<file path="src/rtl/bb_uart_txq.sv">
// Transmit queue for the board UART: buffers producer bytes in a small FIFO and
// feeds them one at a time to the transmitter over the txen/txreg/txbsy handshake.
module bb_uart_txq #(
  parameter int DEPTH_LOG2 = 3,
  parameter int TO_CYCLES  = 4
) (
  input  logic                  bdclk,
  input  logic                  rst,
  input  logic                  wr_en,
  input  logic [7:0]            wr_data,
  input  logic                  clr_flags,
  input  logic                  txbsy,
  output logic                  txen,
  output logic [7:0]            txreg,
  output logic                  full,
  output logic                  empty,
  output logic [DEPTH_LOG2:0]   count,
  output logic                  ovf,
  output logic                  err
);

  localparam int DEPTH = 1 << DEPTH_LOG2;
  localparam int TO_W  = (TO_CYCLES > 2) ? $clog2(TO_CYCLES) : 1;
  localparam logic [TO_W-1:0]       TO_LAST   = TO_W'(TO_CYCLES - 1);
  localparam logic [DEPTH_LOG2:0]   CNT_FULL  = (DEPTH_LOG2 + 1)'(DEPTH);

  // IDLE: issue head when queued and tx idle | WAIT_BSY: await txbsy or time out | WAIT_IDLE: await txbsy fall
  typedef enum logic [1:0] {
    S_IDLE      = 2'd0,
    S_WAIT_BSY  = 2'd1,
    S_WAIT_IDLE = 2'd2
  } state_t;

  state_t                state_q, state_d;
  logic [TO_W-1:0]       to_cnt_q, to_cnt_d;
  logic                  txen_q, txen_d;
  logic [7:0]            txreg_q, txreg_d;
  logic                  ovf_q, ovf_d;
  logic                  err_q, err_d;
  logic [DEPTH_LOG2-1:0] wr_ptr_q, wr_ptr_d;
  logic [DEPTH_LOG2-1:0] rd_ptr_q, rd_ptr_d;
  logic [DEPTH_LOG2:0]   count_q, count_d;
  logic                  full_q, full_d;
  logic                  empty_q, empty_d;
  logic [7:0]            mem_q [DEPTH];

  logic push;
  logic pop;
  logic timeout;

  // Sequencer
  always_comb begin
    state_d  = state_q;
    to_cnt_d = to_cnt_q;
    txen_d   = 1'b0;
    txreg_d  = txreg_q;
    pop      = 1'b0;
    timeout  = 1'b0;
    case (state_q)
      S_IDLE: begin
        if (!empty_q && !txbsy) begin
          txen_d   = 1'b1;
          txreg_d  = mem_q[rd_ptr_q];
          pop      = 1'b1;
          to_cnt_d = '0;
          state_d  = S_WAIT_BSY;
        end
      end
      S_WAIT_BSY: begin
        if (txbsy) begin
          state_d = S_WAIT_IDLE;
        end else if (to_cnt_q == TO_LAST) begin
          timeout = 1'b1;
          state_d = S_IDLE;
        end else begin
          to_cnt_d = to_cnt_q + 1'b1;
        end
      end
      S_WAIT_IDLE: begin
        if (!txbsy) state_d = S_IDLE;
      end
      default: state_d = S_IDLE;
    endcase
  end

  // FIFO bookkeeping; a write while full is dropped even if a pop frees a slot
  always_comb begin
    push     = wr_en && !full_q;
    wr_ptr_d = push ? wr_ptr_q + 1'b1 : wr_ptr_q;
    rd_ptr_d = pop  ? rd_ptr_q + 1'b1 : rd_ptr_q;
    case ({push, pop})
      2'b10:   count_d = count_q + 1'b1;
      2'b01:   count_d = count_q - 1'b1;
      default: count_d = count_q;
    endcase
    full_d  = (count_d == CNT_FULL);
    empty_d = (count_d == '0);
  end

  // Sticky flags: a new event on the clear edge wins
  always_comb begin
    ovf_d = ovf_q;
    err_d = err_q;
    if (clr_flags) begin
      ovf_d = 1'b0;
      err_d = 1'b0;
    end
    if (wr_en && full_q) ovf_d = 1'b1;
    if (timeout)         err_d = 1'b1;
  end

  always_ff @(posedge bdclk) begin
    if (rst) begin
      state_q  <= S_IDLE;
      to_cnt_q <= '0;
      txen_q   <= 1'b0;
      txreg_q  <= 8'h00;
      ovf_q    <= 1'b0;
      err_q    <= 1'b0;
      wr_ptr_q <= '0;
      rd_ptr_q <= '0;
      count_q  <= '0;
      full_q   <= 1'b0;
      empty_q  <= 1'b1;
    end else begin
      state_q  <= state_d;
      to_cnt_q <= to_cnt_d;
      txen_q   <= txen_d;
      txreg_q  <= txreg_d;
      ovf_q    <= ovf_d;
      err_q    <= err_d;
      wr_ptr_q <= wr_ptr_d;
      rd_ptr_q <= rd_ptr_d;
      count_q  <= count_d;
      full_q   <= full_d;
      empty_q  <= empty_d;
    end
  end

  // Storage is intentionally not reset
  always_ff @(posedge bdclk) begin
    if (push && !rst) mem_q[wr_ptr_q] <= wr_data;
  end

  assign txen  = txen_q;
  assign txreg = txreg_q;
  assign full  = full_q;
  assign empty = empty_q;
  assign count = count_q;
  assign ovf   = ovf_q;
  assign err   = err_q;

endmodule

</file>
<file path="config.mk">
export PLATFORM = asap7
export DESIGN_NAME = bb_uart_txq
export DESIGN_NICKNAME = d
export VERILOG_FILES = /design/src/rtl/bb_uart_txq.sv
export SDC_FILE = /design/constraint.sdc
export NUM_CORES = 1
export LEC_CHECK = 0
export BUFFER_PORTS_ARGS = -buffer_cell BUFx3_ASAP7_75t_R
export CAP_MARGIN = 5
export CORE_ASPECT_RATIO = 1.75
export CORE_MARGIN = 3
export CORE_UTILIZATION = 40
export CORNER = TC
export DETAILED_ROUTE_END_ITERATION = 12
export SYNTH_ARGS = -nofsm -noshare
export SYNTH_HDL_FRONTEND = slang
export SYNTH_SLANG_ARGS = --single-unit
</file>
<file path="constraint.sdc">
# times in ps, capacitances in fF
create_clock -name bdclk -period 560 [get_ports bdclk]
set_input_delay 28 -clock bdclk [delete_from_list [all_inputs] [get_ports bdclk]]
set_output_delay 28 -clock bdclk [all_outputs]
set_load 3 [all_outputs]
</file>
<file path="asap7_excerpts/config.mk">
# From asap7/config.mk (excerpt)
# A value set with ?= is a default, which the design's own settings replace.
export DONT_USE_CELLS          = *x1p*_ASAP7* *xp*_ASAP7*
export DONT_USE_CELLS          += SDF* ICG*
export MIN_ROUTING_LAYER       ?= M2
export MIN_CLK_ROUTING_LAYER   ?= M4
export MAX_ROUTING_LAYER       ?= M7
</file>
<file path="asap7_excerpts/tech.lef">
# From asap7/lef/asap7_tech_1x_201209.lef (excerpt)
LAYER M2
  TYPE ROUTING ;
  DIRECTION HORIZONTAL ;
  WIDTH 0.018 ;
  PITCH 0.045 0.036 ;
END M2
LAYER M3
  TYPE ROUTING ;
  DIRECTION VERTICAL ;
  PITCH 0.036 ;
  WIDTH 0.018 ;
END M3
LAYER M4
  TYPE ROUTING ;
  DIRECTION HORIZONTAL ;
  PITCH 0.048 ;
  WIDTH 0.024 ;
END M4
LAYER M5
  TYPE ROUTING ;
  DIRECTION VERTICAL ;
  PITCH 0.048 ;
  WIDTH 0.024 ;
END M5
LAYER M6
  TYPE ROUTING ;
  DIRECTION HORIZONTAL ;
  PITCH 0.064 ;
  WIDTH 0.032 ;
END M6
LAYER M7
  TYPE ROUTING ;
  DIRECTION VERTICAL ;
  PITCH 0.064 ;
  WIDTH 0.032 ;
  TYPE ROUTING ;
  DIRECTION VERTICAL ;
END M7
# From asap7/lef/asap7sc7p5t_28_R_1x_220121a.lef (excerpt)
SITE asap7sc7p5t
  CLASS CORE ;
  SIZE 0.054 BY 0.270 ;
END asap7sc7p5t
</file>
<file path="asap7_excerpts/setRC.tcl">
# From asap7/setRC.tcl (excerpt)
# Resistance in kohm and capacitance in fF, per um of wire. Final timing uses extracted values instead.
set_layer_rc -layer M2 -resistance 4.62311E-02 -capacitance 1.84542E-01
set_layer_rc -layer M3 -resistance 3.63251E-02 -capacitance 1.53955E-01
set_layer_rc -layer M4 -resistance 2.03083E-02 -capacitance 1.89434E-01
set_layer_rc -layer M5 -resistance 1.93005E-02 -capacitance 1.71593E-01
set_layer_rc -layer M6 -resistance 1.18619E-02 -capacitance 1.76146E-01
set_layer_rc -layer M7 -resistance 1.25311E-02 -capacitance 1.47030E-01
set_wire_rc -signal -resistance 3.23151E-02 -capacitance 1.73323E-01
set_wire_rc -clock -resistance 5.13971E-02 -capacitance 1.44549E-01
</file>
<file path="asap7_excerpts/cells.lib">
/* An excerpt, not the whole library; the values are those that the flow read. It holds, for a
   selection of cell families, the type with the most instances after synthesis of the first run.
   Some cells of the worst setup path after layout of the first run are included. Some of that
   path's arcs have their delay table, with only the index points near the path's slews and loads.
   Where several tables fit an arc's edges, the slowest sets its delay; tables that set no delay on
   this path are left out. Further tables are examples, with their first few index points only.
   Units and nominal conditions, the same in each file, are given once. Everything else is left out.
   */
/* asap7/lib/NLDM/asap7sc7p5t_AO_RVT_TT_nldm_211120.lib.gz */
library (asap7sc7p5t_AO_RVT_TT_nldm_211120) {
  delay_model : table_lookup;
  capacitive_load_unit (1,ff);
  leakage_power_unit : "1pW";
  time_unit : "1ps";
  voltage_unit : "1V";
  nom_temperature : 25;
  nom_voltage : 0.7;
  operating_conditions (PVT_0P7V_25C) {
    process : 1;
    temperature : 25;
    voltage : 0.7;
  }
  lu_table_template (delay_template_7x7_x1) {
    variable_1 : input_net_transition;
    variable_2 : total_output_net_capacitance;
  }
  cell (AO22x1_ASAP7_75t_R) {
    area : 0.13122;
    pin (Y) {
      direction : output;
      function : "(A1 * A2) + (B1 * B2)";
      timing () {
        related_pin : "A2";
        timing_sense : positive_unate;
        timing_type : combinational;
        when : "(A1 * !B1 * B2)";
        cell_fall (delay_template_7x7_x1) {
          index_1 ("5, 10");
          index_2 ("0.72, 1.44");
          values ( \
            "24.6323, 27.9206", \
            "25.9338, 29.2303" \
          );
        }
      }
    }
    pin (A1) {
      direction : input;
      capacitance : 0.373286;
    }
    pin (A2) {
      direction : input;
      capacitance : 0.408576;
    }
    pin (B1) {
      direction : input;
      capacitance : 0.396932;
    }
    pin (B2) {
      direction : input;
      capacitance : 0.423442;
    }
  }
}
/* asap7/lib/NLDM/asap7sc7p5t_INVBUF_RVT_TT_nldm_220122.lib.gz */
library (asap7sc7p5t_INVBUF_RVT_TT_nldm_211120) {
  cell (INVx1_ASAP7_75t_R) {
    area : 0.04374;
    leakage_power () {
      value : 51.1588;
    }
    pin (Y) {
      direction : output;
      function : "!A";
    }
    pin (A) {
      direction : input;
      capacitance : 0.619928;
    }
  }
}
/* asap7/lib/NLDM/asap7sc7p5t_OA_RVT_TT_nldm_211120.lib.gz */
library (asap7sc7p5t_OA_RVT_TT_nldm_211120) {
  cell (OA21x2_ASAP7_75t_R) {
    area : 0.10206;
    leakage_power () {
      value : 177.822;
    }
    pin (Y) {
      direction : output;
      function : "(A1 * B) + (A2 * B)";
    }
    pin (A1) {
      direction : input;
      capacitance : 0.554684;
    }
    pin (A2) {
      direction : input;
      capacitance : 0.584891;
    }
    pin (B) {
      direction : input;
      capacitance : 0.572654;
    }
  }
}
/* asap7/lib/NLDM/asap7sc7p5t_SEQ_RVT_TT_nldm_220123.lib */
library (asap7sc7p5t_SEQ_RVT_TT_nldm_220123) {
  lu_table_template (delay_template_7x7) {
    variable_1 : input_net_transition;
    variable_2 : total_output_net_capacitance;
  }
  power_lut_template (passive_power_template_7x1) {
    variable_1 : input_transition_time;
  }
  cell (DFFHQNx1_ASAP7_75t_R) {
    area : 0.2916;
    leakage_power () {
      value : 229.737;
    }
    pin (QN) {
      direction : output;
      function : "IQN";
      timing () {
        related_pin : "CLK";
        timing_sense : non_unate;
        timing_type : rising_edge;
        cell_fall (delay_template_7x7) {
          index_1 ("10, 20, 40");
          index_2 ("1.44, 2.88, 5.76");
          values ( \
            "52.3665, 60.6831, 73.1098", \
            "55.6394, 63.9543, 76.3841", \
            "61.2689, 69.5821, 82.014" \
          );
        }
      }
    }
    pin (CLK) {
      direction : input;
      capacitance : 0.474736;
      internal_power () {
        when : "(!D * !QN)";
        fall_power (passive_power_template_7x1) {
          index_1 ("5, 10");
          values ( \
            "0.573837, 0.570405" \
          );
        }
      }
    }
    pin (D) {
      direction : input;
      capacitance : 0.558822;
    }
    ff (IQN,IQNN) {
      clocked_on : "CLK";
      next_state : "!D";
    }
  }
}
/* asap7/lib/NLDM/asap7sc7p5t_SIMPLE_RVT_TT_nldm_211120.lib.gz */
library (asap7sc7p5t_SIMPLE_RVT_TT_nldm_211120) {
  lu_table_template (delay_template_7x7_x1) {
    variable_1 : input_net_transition;
    variable_2 : total_output_net_capacitance;
  }
  power_lut_template (power_template_7x7_x1) {
    variable_1 : input_transition_time;
    variable_2 : total_output_net_capacitance;
  }
  cell (AND5x2_ASAP7_75t_R) {
    area : 0.2916;
    pin (Y) {
      direction : output;
      function : "(A * B * C * D * E)";
      timing () {
        related_pin : "E";
        timing_sense : positive_unate;
        timing_type : combinational;
        cell_rise (delay_template_7x7_x1) {
          index_1 ("10, 20, 40, 80");
          index_2 ("5.76, 11.52, 23.04");
          values ( \
            "50.8171, 63.9418, 87.6989", \
            "52.7088, 65.8344, 89.598", \
            "55.7327, 68.8504, 92.6101", \
            "60.1443, 73.3997, 97.2791" \
          );
        }
      }
    }
    pin (A) {
      direction : input;
      capacitance : 0.997415;
    }
    pin (B) {
      direction : input;
      capacitance : 0.948971;
    }
    pin (C) {
      direction : input;
      capacitance : 0.977818;
    }
    pin (D) {
      direction : input;
      capacitance : 0.947618;
    }
    pin (E) {
      direction : input;
      capacitance : 0.934934;
    }
  }
  cell (FAx1_ASAP7_75t_R) {
    area : 0.20412;
    pin (CON) {
      direction : output;
      function : "(!A * !B) + (!A * !CI) + (!B * !CI)";
      timing () {
        related_pin : "CI";
        timing_sense : negative_unate;
        timing_type : combinational;
        when : "(A * !B)";
        cell_fall (delay_template_7x7_x1) {
          index_1 ("20, 40, 80");
          index_2 ("1.44, 2.88, 5.76");
          values ( \
            "23.1991, 31.6901, 48.2413", \
            "29.6789, 38.1638, 54.9147", \
            "38.7484, 50.0536, 68.5818" \
          );
        }
      }
    }
    pin (SN) {
      direction : output;
      function : "(A * B * !CI) + (A * !B * CI) + (!A * B * CI) + (!A * !B * !CI)";
    }
    pin (A) {
      direction : input;
      capacitance : 1.82696;
    }
    pin (B) {
      direction : input;
      capacitance : 1.99671;
    }
    pin (CI) {
      direction : input;
      capacitance : 1.49446;
    }
  }
  cell (NAND2x1_ASAP7_75t_R) {
    area : 0.08748;
    leakage_power () {
      value : 91.2355;
    }
    pin (Y) {
      direction : output;
      function : "(!A) + (!B)";
      internal_power () {
        related_pin : "B";
        rise_power (power_template_7x7_x1) {
          index_1 ("5, 10");
          index_2 ("0.72, 1.44, 2.88");
          values ( \
            "0.193895, 0.201608, 0.207855", \
            "0.186267, 0.19231, 0.1993" \
          );
        }
      }
    }
    pin (A) {
      direction : input;
      capacitance : 0.990183;
    }
    pin (B) {
      direction : input;
      capacitance : 0.990331;
    }
  }
  cell (NAND2x2_ASAP7_75t_R) {
    area : 0.1458;
    pin (Y) {
      direction : output;
      function : "(!A) + (!B)";
      timing () {
        related_pin : "A";
        timing_sense : negative_unate;
        timing_type : combinational;
        cell_rise (delay_template_7x7_x1) {
          index_1 ("10, 20, 40");
          index_2 ("2.88, 5.76, 11.52");
          values ( \
            "14.9962, 20.89, 32.3737", \
            "18.69, 24.5359, 36.0475", \
            "25.2834, 32.0861, 43.7188" \
          );
        }
      }
    }
    pin (A) {
      direction : input;
      capacitance : 1.92205;
    }
    pin (B) {
      direction : input;
      capacitance : 2.03952;
    }
  }
  cell (XNOR2x2_ASAP7_75t_R) {
    area : 0.16038;
    pin (Y) {
      direction : output;
      function : "(A * B) + (!A * !B)";
      timing () {
        related_pin : "B";
        timing_sense : negative_unate;
        timing_type : combinational;
        when : "!A";
        cell_rise (delay_template_7x7_x1) {
          index_1 ("5, 10, 20");
          index_2 ("2.88, 5.76");
          values ( \
            "31.5034, 37.5101", \
            "33.0178, 39.0257", \
            "36.0274, 42.0367" \
          );
        }
      }
    }
    pin (A) {
      direction : input;
      capacitance : 0.972655;
    }
    pin (B) {
      direction : input;
      capacitance : 0.940348;
    }
  }
}
</file>
# The excerpt's cells in the synthesized netlist of the first run
# synth_cell_usage
cell_type,n,total_area_um2
DFFHQNx1,91,26.536
NAND2x1,91,7.961
OA21x2,60,6.124
INVx1,58,2.537
XNOR2x2,6,0.962
AND5x2,2,0.583
AO22x1,2,0.262
FAx1,1,0.204
NAND2x2,1,0.146
types not in the excerpt (27),153,16.169
all cells,465,61.484

# Worst setup path after layout of the first run, arc by arc
# With extracted wires. A load is pins plus wire; the timer also models wire resistance, so a delay can differ from the table's value at that load.
# layout_path_start
kind,reg-to-reg
launch_clk_at_ps,63.1
# layout_arcs
cell_type,arc,edges,input_wire_delay_ps,input_transition_ps,fanout,load_cap_fF,cell_delay_ps,out_arrival_ps
DFFHQNx1,CLK to QN,rise to fall,0.0,24.2,3,3.36,67.1,130.2
NAND2x2,A to Y,fall to rise,0.2,38.8,8,6.09,32.0,162.4
AND5x2,E to Y,rise to rise,0.8,38.7,4,3.92,51.3,214.5
FAx1,CI to CON,rise to fall,0.1,28.2,2,1.68,27.2,241.9
AND5x1,E to Y,fall to fall,0.1,39.0,1,0.72,35.2,277.2
AO22x1,A2 to Y,fall to fall,0.1,9.5,1,1.12,27.6,304.8
XNOR2x2,B to Y,fall to rise,0.2,14.9,3,3.03,34.6,339.6
AND4x2,B to Y,rise to rise,0.3,19.6,1,0.67,34.9,374.8
# layout_capture
arrival_time_ps,374.9
t_required_ps,613.6
setup_slack_ps,238.7

==> flow_metrics.tcl, run 1 <==
set metrics [dict create \
    synth_top_cell_area_share 0.4316 \
    cts_buffers 9 \
    setup_ws_ps 238.7 \
    die_h_um 22.40 \
    ys_seq_area_frac 0.4316 \
    cp-start-kind "register" \
    synth_comb_area_leader "simple AND/OR/NAND/NOR gates" \
    syn2layout_area_growth_pct 9.556 \
    postRouteAntennaNets 0 \
    slew_headroom 0.4809 \
    crit_type "register to register" \
    ys_seq_elements 91 \
    cts_max_path_buffers 2 \
    max_freq_ghz 3.113 \
    grt_pass1_vias 3620 \
    dp_hpwl_um 852.7 \
    reg2regPathDepth 7 \
    dr_total_vias 3936 \
    m2Wirelength_um 459 \
    power_frac_seq 0.521 \
    grt_pass1_wl_um 1890 \
    first_pass_iters 3 \
    drive_gt1_frac 0.3735 \
    worstHoldEndpoint "ovf" \
    yosysUniqueCellTypes 36 \
    fin_crit_ps 321.3 \
    synthXorXnorAreaFrac 0.02371 \
    hold_viol 0 \
    synth-main-ff-cell "DFFHQNx1" \
    netlist_top_cells_area "DFFHQNx1, NAND2x1, OA21x2" \
    clock_latency_ps 65 \
    tritoncts "done" \
    cp-end-kind "register" \
    synthAdderAreaFrac 0.003320 \
    drv_cap 0 \
    r2r_start "full" \
    synth_area_um2 61.48 \
    r2r_end "full" \
    htree_levels 3 \
    overflow 0 \
    r2r_setup_slack_ps 239 \
    fin_skew_ps 5.358 \
    yosys_warnings 1 \
    viasPerCell 6.390 \
    required_ps 614 \
    die_w_um 15.37 \
    postCtsSetupBuffers 0 \
    wl_um 1210 \
    whs_ps 3.635 \
    period_share 0.5737 \
    async_reset_ff_frac 0 \
    drtIter0Drc 94 \
    crit_path_max_fanout 8 \
    worst_slew_pin_slew_ps 166.1 \
    min_from "wr_en" \
    grt_use_total 0.04325 \
    num_rows 59 \
    yosysTopAreaCell "DFFHQNx1" \
    pre_cts_ws_ps 238.3 \
    initial_core_util 0.4131 \
    ir_worst_vdd_v 0.001796 \
    syn_avg_cell_area_um2 0.1322 \
    place.gp.congestion 0.5217 \
    antenna_cells 0 \
    synth_compound_area_frac 0.2080 \
    switchingPower_uw 148.9 \
    power_frac_clock 0.216 \
    fin_tns_setup_ps 0 \
    syn_inst 465 \
    power_uw 533.8 \
    hold_path_depth 3 \
    io_pins 30 \
    cts_sinks 91 \
    syn_nets 479 \
    combPwrFrac 0.263 \
    maxSlewViolCount 0 \
    synth_commonest_cells "DFFHQNx1, NAND2x1, OA21x2, INVx1, OA211x2" \
    status "completed" \
    setup_viol 0 \
    p_leak_uw 0.06026 \
    dieArea_um2 344.3 \
    coreArea_um2 148.8 \
    p_per_area_mw_per_mm2 7925 \
    cts-root-buf "BUFx4" \
    min_path_type "input pin to register" \
    ctsResizeCount 0 \
    nNetsFinal 507 \
    m3_length_um 627 \
    arrival_ps 375 \
    cts.clk_slew.worst_paths_ps 26 \
    wire_per_inst_um 1.964 \
    grt_max_degree 46 \
    p_sw_frac 0.2789 \
    synth-simple-area-share 0.2421 \
    p_int_uw 384.9 \
    rsz0062_at_grt "false" \
    wl_m4_um 94 \
    top_layer "M5" \
    portBuffers 29 \
    drc_errors 0 \
]
## per-layer routing
metal | track usage | up-vias
M4 | 0.01900 | 23
M6 | 0 | 0
M7 | 0 | -
M5 | 0.01269 | 0
M3 | 0.09201 | 135
M2 | 0.08516 | 2193
M1 | - | 1585
## through the flow
stage          cells    util  instance area (um2)
2_1_floorplan    465       -                61.48
3_3_place_gp     586  0.4341                64.60
3_5_place_dp     586  0.4341                64.60
4_1_cts          616  0.4526                67.36
5_1_grt          616  0.4526                67.36
6_report         616  0.4526                67.36
## cell usage in the layout (no fill, tap or decap), drive strengths merged
| cell type | netlist | layout |
|---|---|---|
| NOR3 | 1 | 1 |
| NOR2 | 15 | 15 |
| FA | 1 | 1 |
| AO21 | 16 | 16 |
| OA211 | 32 | 32 |
| INV | 59 | 60 |
| OR3 | 9 | 9 |
| OAI21 | 2 | 2 |
| OR5 | 3 | 3 |
| AOI211 | 1 | 1 |
| AND4 | 2 | 2 |
| NAND2 | 92 | 92 |
| OA21 | 60 | 60 |
| AO31 | 1 | 1 |
| AND3 | 14 | 14 |
| AOI21 | 1 | 1 |
| BUF | 27 | 59 |
| XNOR2 | 7 | 7 |
| OR2 | 1 | 1 |
| DFFHQN | 91 | 91 |
| AND5 | 3 | 3 |
| XOR2 | 2 | 2 |
| OR4 | 9 | 9 |
| OA31 | 1 | 1 |
| AO22 | 4 | 4 |
| AND2 | 11 | 11 |
## flip-flops by register name, indices dropped and copies added (netlist names)
signal    cells
count         4
empty         1
err           1
full          1
mem_q        64
ovf           1
rd_ptr_q      3
state_q       2
to_cnt_q      2
txen          1
txreg         8
wr_ptr_q      3
## power by group through the flow
| stage | clock (uW) | sequential (uW) | combinational [uW] |
|---|---|---|---|
| after floorplan | 0 | 283 | 121 |
| after global placement | 0 | 286 | 139 |
| after detailed placement | 0 | 287 | 140 |
| after CTS | 117 | 278 | 142 |
| after global routing | 122 | 281 | 149 |
| final | 115 | 278 | 140 |
## how the worst max path moves through the flow
| stage | start | to | slack (ps) | depth (start not counted) |
|---|---|---|---|---|
| finish | full | full | 239 | 7 |
| detailed placement | full | full | 238 | 7 |
| CTS | full | full | 241 | 7 |
| global placement | full | full | 243 | 7 |
| global route | full | full | 231 | 7 |
| floorplan | full | full | 251 | 7 |
## cells by family after synthesis
kind of cell / count (synthesis)
buffers and inverters: 86
XOR/XNOR: 9
AO/OA/AOI/OAI: 118
adder cells (fa/ha/maj): 1
flip-flops: 91
AND/OR/NAND/NOR: 160
## area by class of cell
| type | instances | area, um2 |
|---|---|---|
| inverter | 59 | 2.595 |
| fill | 771 | 81.46 |
| timing repair buffer | 44 | 3.703 |
| clock buffer | 15 | 1.662 |
| clock inverter | 1 | 0.07290 |
| multi-input combinational | 288 | 29.34 |
| sequential | 91 | 26.55 |
| tap | 118 | 3.441 |
## critical path, stage by stage, from the launching register on
cell,delay (ps)
DFFHQNx1,67
NAND2x2,32
AND5x2,51
FAx1,27
AND5x1,35
AO22x1,28
XNOR2x2,35
AND4x2,35
## what timing repair did
action	CTS	global route
hold endpoints to repair	71	0
hold buffers	14	0
endpoints found under the setup margin	0	0
Note: power is estimated with default switching activity, not from simulation.
==> inputs of run 2 (changes only) <==
==> constraint.sdc (replaced) <==
# times in ps, capacitances in fF
create_clock -name bdclk -period 280 [get_ports bdclk]
set_input_delay 14 -clock bdclk [delete_from_list [all_inputs] [get_ports bdclk]]
set_output_delay 14 -clock bdclk [all_outputs]
set_load 3 [all_outputs]
==> run 2 against run 1 <==
  * Final area rose by 4.7%
  * Maximum frequency rose by 16%
  * Combinational power rose by 120%
  * Cell count rose by 5.5%
  * Non-clock buffer count rose by 34
  * Global-route usage barely moved
  * Critical path type unchanged
  * Critical path depth did not move
  * Worst setup slack got worse by 230 ps
  * Highest routed layer unchanged
==> flow_metrics.tcl, run 2 (synthesis results as in run 1) <==
set metrics [dict create \
    clock_latency_ps 65 \
    fin_util 0.4740 \
    pre_cts_ws_ps -0.2655 \
    place.gp.congestion 0.5390 \
    grt_pass1_wl_um 1892 \
    min_path_type "input pin to register" \
    ir_worst_vdd_v 0.003166 \
    slew_headroom 0.7169 \
    grt_use_total 0.04305 \
    die_h_um 22.40 \
    nNetsFinal 541 \
    cts.clk_slew.worst_paths_ps 27 \
    m3_length_um 638 \
    die_w_um 15.37 \
    arrival_ps 332 \
    antenna_cells 0 \
    fill_cells 779 \
    wire_per_inst_um 1.846 \
    portBuffers 29 \
    p_leak_uw 0.06603 \
    fin_crit_ps 275.9 \
    io_pins 30 \
    syn2layout_area_growth_pct 14.73 \
    period_share 0.9854 \
    dr_total_vias 3985 \
    wl_m4_um 92 \
    grt_pass1_vias 3761 \
    postRouteAntennaNets 0 \
    crit_path_max_fanout 3 \
    m2Wirelength_um 442 \
    layout_common_cells "NAND2x1, DFFHQNx1, OA21x2, INVx1, BUFx3" \
    max_freq_ghz 3.624 \
    fin_tns_setup_ps 0 \
    cts_sinks 91 \
    setup_viol 0 \
    required_ps 336 \
    dieArea_um2 344.3 \
    grt_max_degree 39 \
    initial_core_util 0.4131 \
    cts-root-buf "BUFx4" \
    wl_um 1200 \
    drtIter0Drc 104 \
    worst_slew_pin_slew_ps 90.59 \
    dp_hpwl_um 859.2 \
    hold_viol 0 \
    status "completed" \
    drv_cap 0 \
    htree_levels 3 \
    final_common_cell "NAND2x1" \
    overflow 0 \
    first_pass_iters 3 \
    crit_type "register to register" \
    p_per_area_mw_per_mm2 15450 \
    cts_max_path_buffers 2 \
    maxSlewViolCount 0 \
    largest_reg_flops 64 \
    drc_errors 0 \
    cp-end-kind "register" \
    fin_skew_ps 4.440 \
    cp-start-kind "register" \
    setup_ws_ps 4.078 \
    coreArea_um2 148.8 \
    viasPerCell 6.131 \
    tritoncts "done" \
    rsz0062_at_grt "true" \
    cts_buffers 9 \
    drive_gt1_frac 0.4154 \
    top_register "mem_q" \
    num_rows 59 \
    postCtsSetupBuffers 0 \
]
[run 2: changes by cell type in the layout (fill, tap and decap cells not counted), sizes merged]
cell	change
INV	+1
BUF	+33
[run 2: metal layers]
metal / share of wire / vias up / global-route usage
M4: 0.077 / 25 / 0.01934
M3: 0.53 / 129 / 0.09378
M1: - / 1654 / -
M5: 0.022 / 0 / 0.01303
M6: 0 / 0 / 0
M7: 0 / - / 0
M2: 0.37 / 2177 / 0.08137
[run 2: final cells by class]
cell class | count | area, um2 | share of cell area
Tap cell | 118 | 3.441 | 0.04878
Inverter | 59 | 2.595 | 0.03679
Clock buffer | 14 | 1.589 | 0.02253
Sequential cell | 91 | 26.55 | 0.3764
Multi-Input combinational cell | 288 | 29.35 | 0.4161
Clock inverter | 2 | 0.1895 | 0.002687
Timing Repair Buffer | 78 | 6.823 | 0.09673
[run 2: metrics by stage]
stage	power, uW	hold slack [ps]	instances	area (um2)
2_1_floorplan	807.6	15.85	465	61.48
3_3_place_gp	865.4	36.37	610	67.00
3_5_place_dp	867.7	36.53	610	67.00
4_1_cts	1095	0.7693	650	70.52
5_1_grt	1125	0.0003053	650	70.54
6_report	1090	2.472	650	70.54
[run 2: what timing repair did]
action / 4_1_cts / 5_1_grt
hold buffers: 24 / 0
gates resized for setup: 0 / 1
endpoints found under the hold margin: 73 / 0
endpoints found under the setup margin: 0 / 1
[run 2: report_power, final]
part	leakage, uW	internal (uW)	switching [uW]
clock network	0.00219	105	129
logic	0.0437	178	128
registers	0.0201	501	49.2
[run 2: worst paths after layout]
| kind | slack [ps] | endpoint | depth (start not counted) | start |
|---|---|---|---|---|
| setup / recovery | 4 | full | 7 | full |
| hold / removal | 2 | ovf | 5 | clr_flags |
| setup reg to reg | 4 | full | 7 | full |
| hold reg to reg | 65 | mem_q[7][2] | 2 | mem_q[7][2] |
[run 2: critical path, stage by stage, from the launching register on]
cell and delay, ps:
DFFHQNx1 66, NAND2x2 18, AND5x2 36, FAx1 22
AND5x1 31, AO22x2 26, XNOR2x2 33, AND4x2 35
==> inputs of run 3 (changes only) <==
--- a/config.mk
+++ b/config.mk
@@ -12,6 +12,7 @@
 export CORE_UTILIZATION = 40
 export CORNER = TC
 export DETAILED_ROUTE_END_ITERATION = 12
+export RECOVER_POWER = 100
 export SYNTH_ARGS = -nofsm -noshare
 export SYNTH_HDL_FRONTEND = slang
 export SYNTH_SLANG_ARGS = --single-unit
==> run 3 against run 2 <==
  * Clock skew shrank 0.14 ps
  * Critical path depth unchanged
  * Non-clock buffer count is the same
  * Maximum frequency fell by 0.11%
  * Highest routed layer unchanged
==> flow_metrics.tcl, run 3 (synthesis results as in run 1) <==
set metrics [dict create \
    cp-end-kind "register" \
    hold_viol 0 \
    grt_use_total 0.04305 \
    drtIter0Drc 103 \
    wl_um 1199 \
    cts_max_path_buffers 2 \
    tritoncts "done" \
    final_common_cell "NAND2x1" \
    fin_skew_ps 4.305 \
    dpl.cell_count 610 \
    period_share 0.9865 \
    dieArea_um2 344.3 \
    cts_buffers 9 \
    placedInstanceArea_um2 67.00 \
    first_pass_iters 3 \
    slowest_delay_ps 66 \
    postCtsSetupBuffers 0 \
    p_leak_uw 0.06419 \
    stdcell_area_um2 70.03 \
    required_ps 336 \
    max_freq_ghz 3.620 \
    initial_core_util 0.4131 \
    cts.clk_slew.worst_paths_ps 27 \
    num_rows 59 \
    crit_path_max_fanout 3 \
    portBuffers 29 \
    r2r_setup_slack_ps 4 \
    drive_gt1_frac 0.4135 \
    antenna_cells 0 \
    dr_total_vias 3975 \
    die_h_um 22.40 \
    switchingPower_uw 305.0 \
    hold_path_depth 5 \
    arrival_ps 333 \
    grt_pass1_vias 3761 \
    worst_slew_pin_slew_ps 90.64 \
    cp-start-kind "register" \
    top_register "mem_q" \
    top_usage_layer "M3" \
    grt_use_m4 0.01934 \
    p_per_area_mw_per_mm2 15500 \
    clock_latency_ps 65 \
    crit_family "simple AND/OR/NAND/NOR gates" \
    min_path_type "input pin to register" \
    grt_pass1_wl_um 1892 \
    grt_use_m2 0.08137 \
    slew_headroom 0.7167 \
    postRouteAntennaNets 0 \
    wire_per_inst_um 1.845 \
    grt_max_degree 39 \
    io_pins 30 \
    r2r_end "full" \
    p_sw_frac 0.2810 \
    viasPerCell 6.115 \
    status "completed" \
    whs_ps 2.643 \
    layout_common_cells "NAND2x1, DFFHQNx1, OA21x2, INVx1, BUFx2" \
    path_buf_inv 0 \
    final_cells 650 \
    use_m3 0.09378 \
    reg2regPathDepth 7 \
    path_cells "NAND2x2, AND5x2, FAx1, AND5x1, AO22x2, XNOR2x2, AND4x2" \
    power_frac_seq 0.507 \
    die_w_um 15.37 \
    crit_slowest_cell "DFFHQNx1" \
    cts-root-buf "BUFx4" \
    nNetsFinal 541 \
    rsz0062_at_grt "true" \
    power_frac_clock 0.216 \
    r2r_start "full" \
    place.gp.congestion 0.5390 \
    ir_worst_vdd_v 0.003152 \
    dp_hpwl_um 859.2 \
    overflow 0 \
    fin_crit_ps 276.2 \
    worstHoldEndpoint "ovf" \
    cts_sinks 91 \
    fin_tns_setup_ps 0 \
    largest_reg_flops 64 \
    fill_cells 788 \
    crit_type "register to register" \
    drv_cap 0 \
    htree_levels 3 \
    min_from "clr_flags" \
    coreArea_um2 148.8 \
    drc_errors 0 \
    setup_viol 0 \
    combPwrFrac 0.277 \
    p_int_uw 780.1 \
    maxSlewViolCount 0 \
    syn2layout_area_growth_pct 13.90 \
]
==> run 3: timing repair <==
action / 4_1_cts / 5_1_grt
hold buffers: 24 / 0
setup endpoints to repair: 0 / 1
gates resized for setup: 0 / 1
endpoints found under the hold margin: 73 / 0
==> run 3: metrics by stage <==
| step | utilization | total power [uW] | setup slack (ps) |
|---|---|---|---|
| floorplan | - | 807.6 | -18.36 |
| global placement | 0.4502 | 865.4 | 3.043 |
| detailed placement | 0.4502 | 867.7 | -0.2655 |
| CTS | 0.4739 | 1095 | 2.605 |
| global route | 0.4706 | 1120 | -3.725 |
| finish | 0.4706 | 1085 | 3.767 |
==> run 3: routing by layer <==
metal  up-vias  share of wire  wire, um
M7           -              0         0
M6           0              0         0
M5           0          0.022        26
M4          23          0.077        92
M3         123           0.54       642
M2        2175           0.37       438
M1        1654              -         -
==> run 3: final cells by class <==
cell class | count | area [um2] | share of cell area
inverter | 59 | 2.581 | 0.03685
clock inverter | 2 | 0.1895 | 0.002707
sequential | 91 | 26.55 | 0.3791
multi-input combinational | 288 | 29.35 | 0.4191
clock buffer | 14 | 1.589 | 0.02269
tap | 118 | 3.441 | 0.04914
timing repair buffer | 78 | 6.328 | 0.09036
==> run 3: worst max path at each step <==
| stage | startpoint | cells after the start | endpoint | slack (ps) |
|---|---|---|---|---|
| after CTS | full | 7 | full | 3 |
| after global routing | full | 7 | full | -4 |
| after detailed placement | full | 7 | full | -0.3 |
| final | full | 7 | full | 4 |
| after floorplan | full | 7 | full | -18 |
| after global placement | full | 7 | full | 3 |
==> run 3: power by group through the flow <==
| stage | sequential, uW | clock, uW | combinational (uW) |
|---|---|---|---|
| floorplan | 565 | 0 | 242 |
| global placement | 567 | 0 | 299 |
| detailed placement | 567 | 0 | 300 |
| CTS | 551 | 237 | 308 |
| global route | 555 | 248 | 317 |
| finish | 550 | 234 | 301 |
==> run 3: tightest hold or removal path, stage by stage <==
cell and delay, ps:
BUFx2 13, BUFx3 15, INVx1 6, AO22x1 18
AND2x2 18
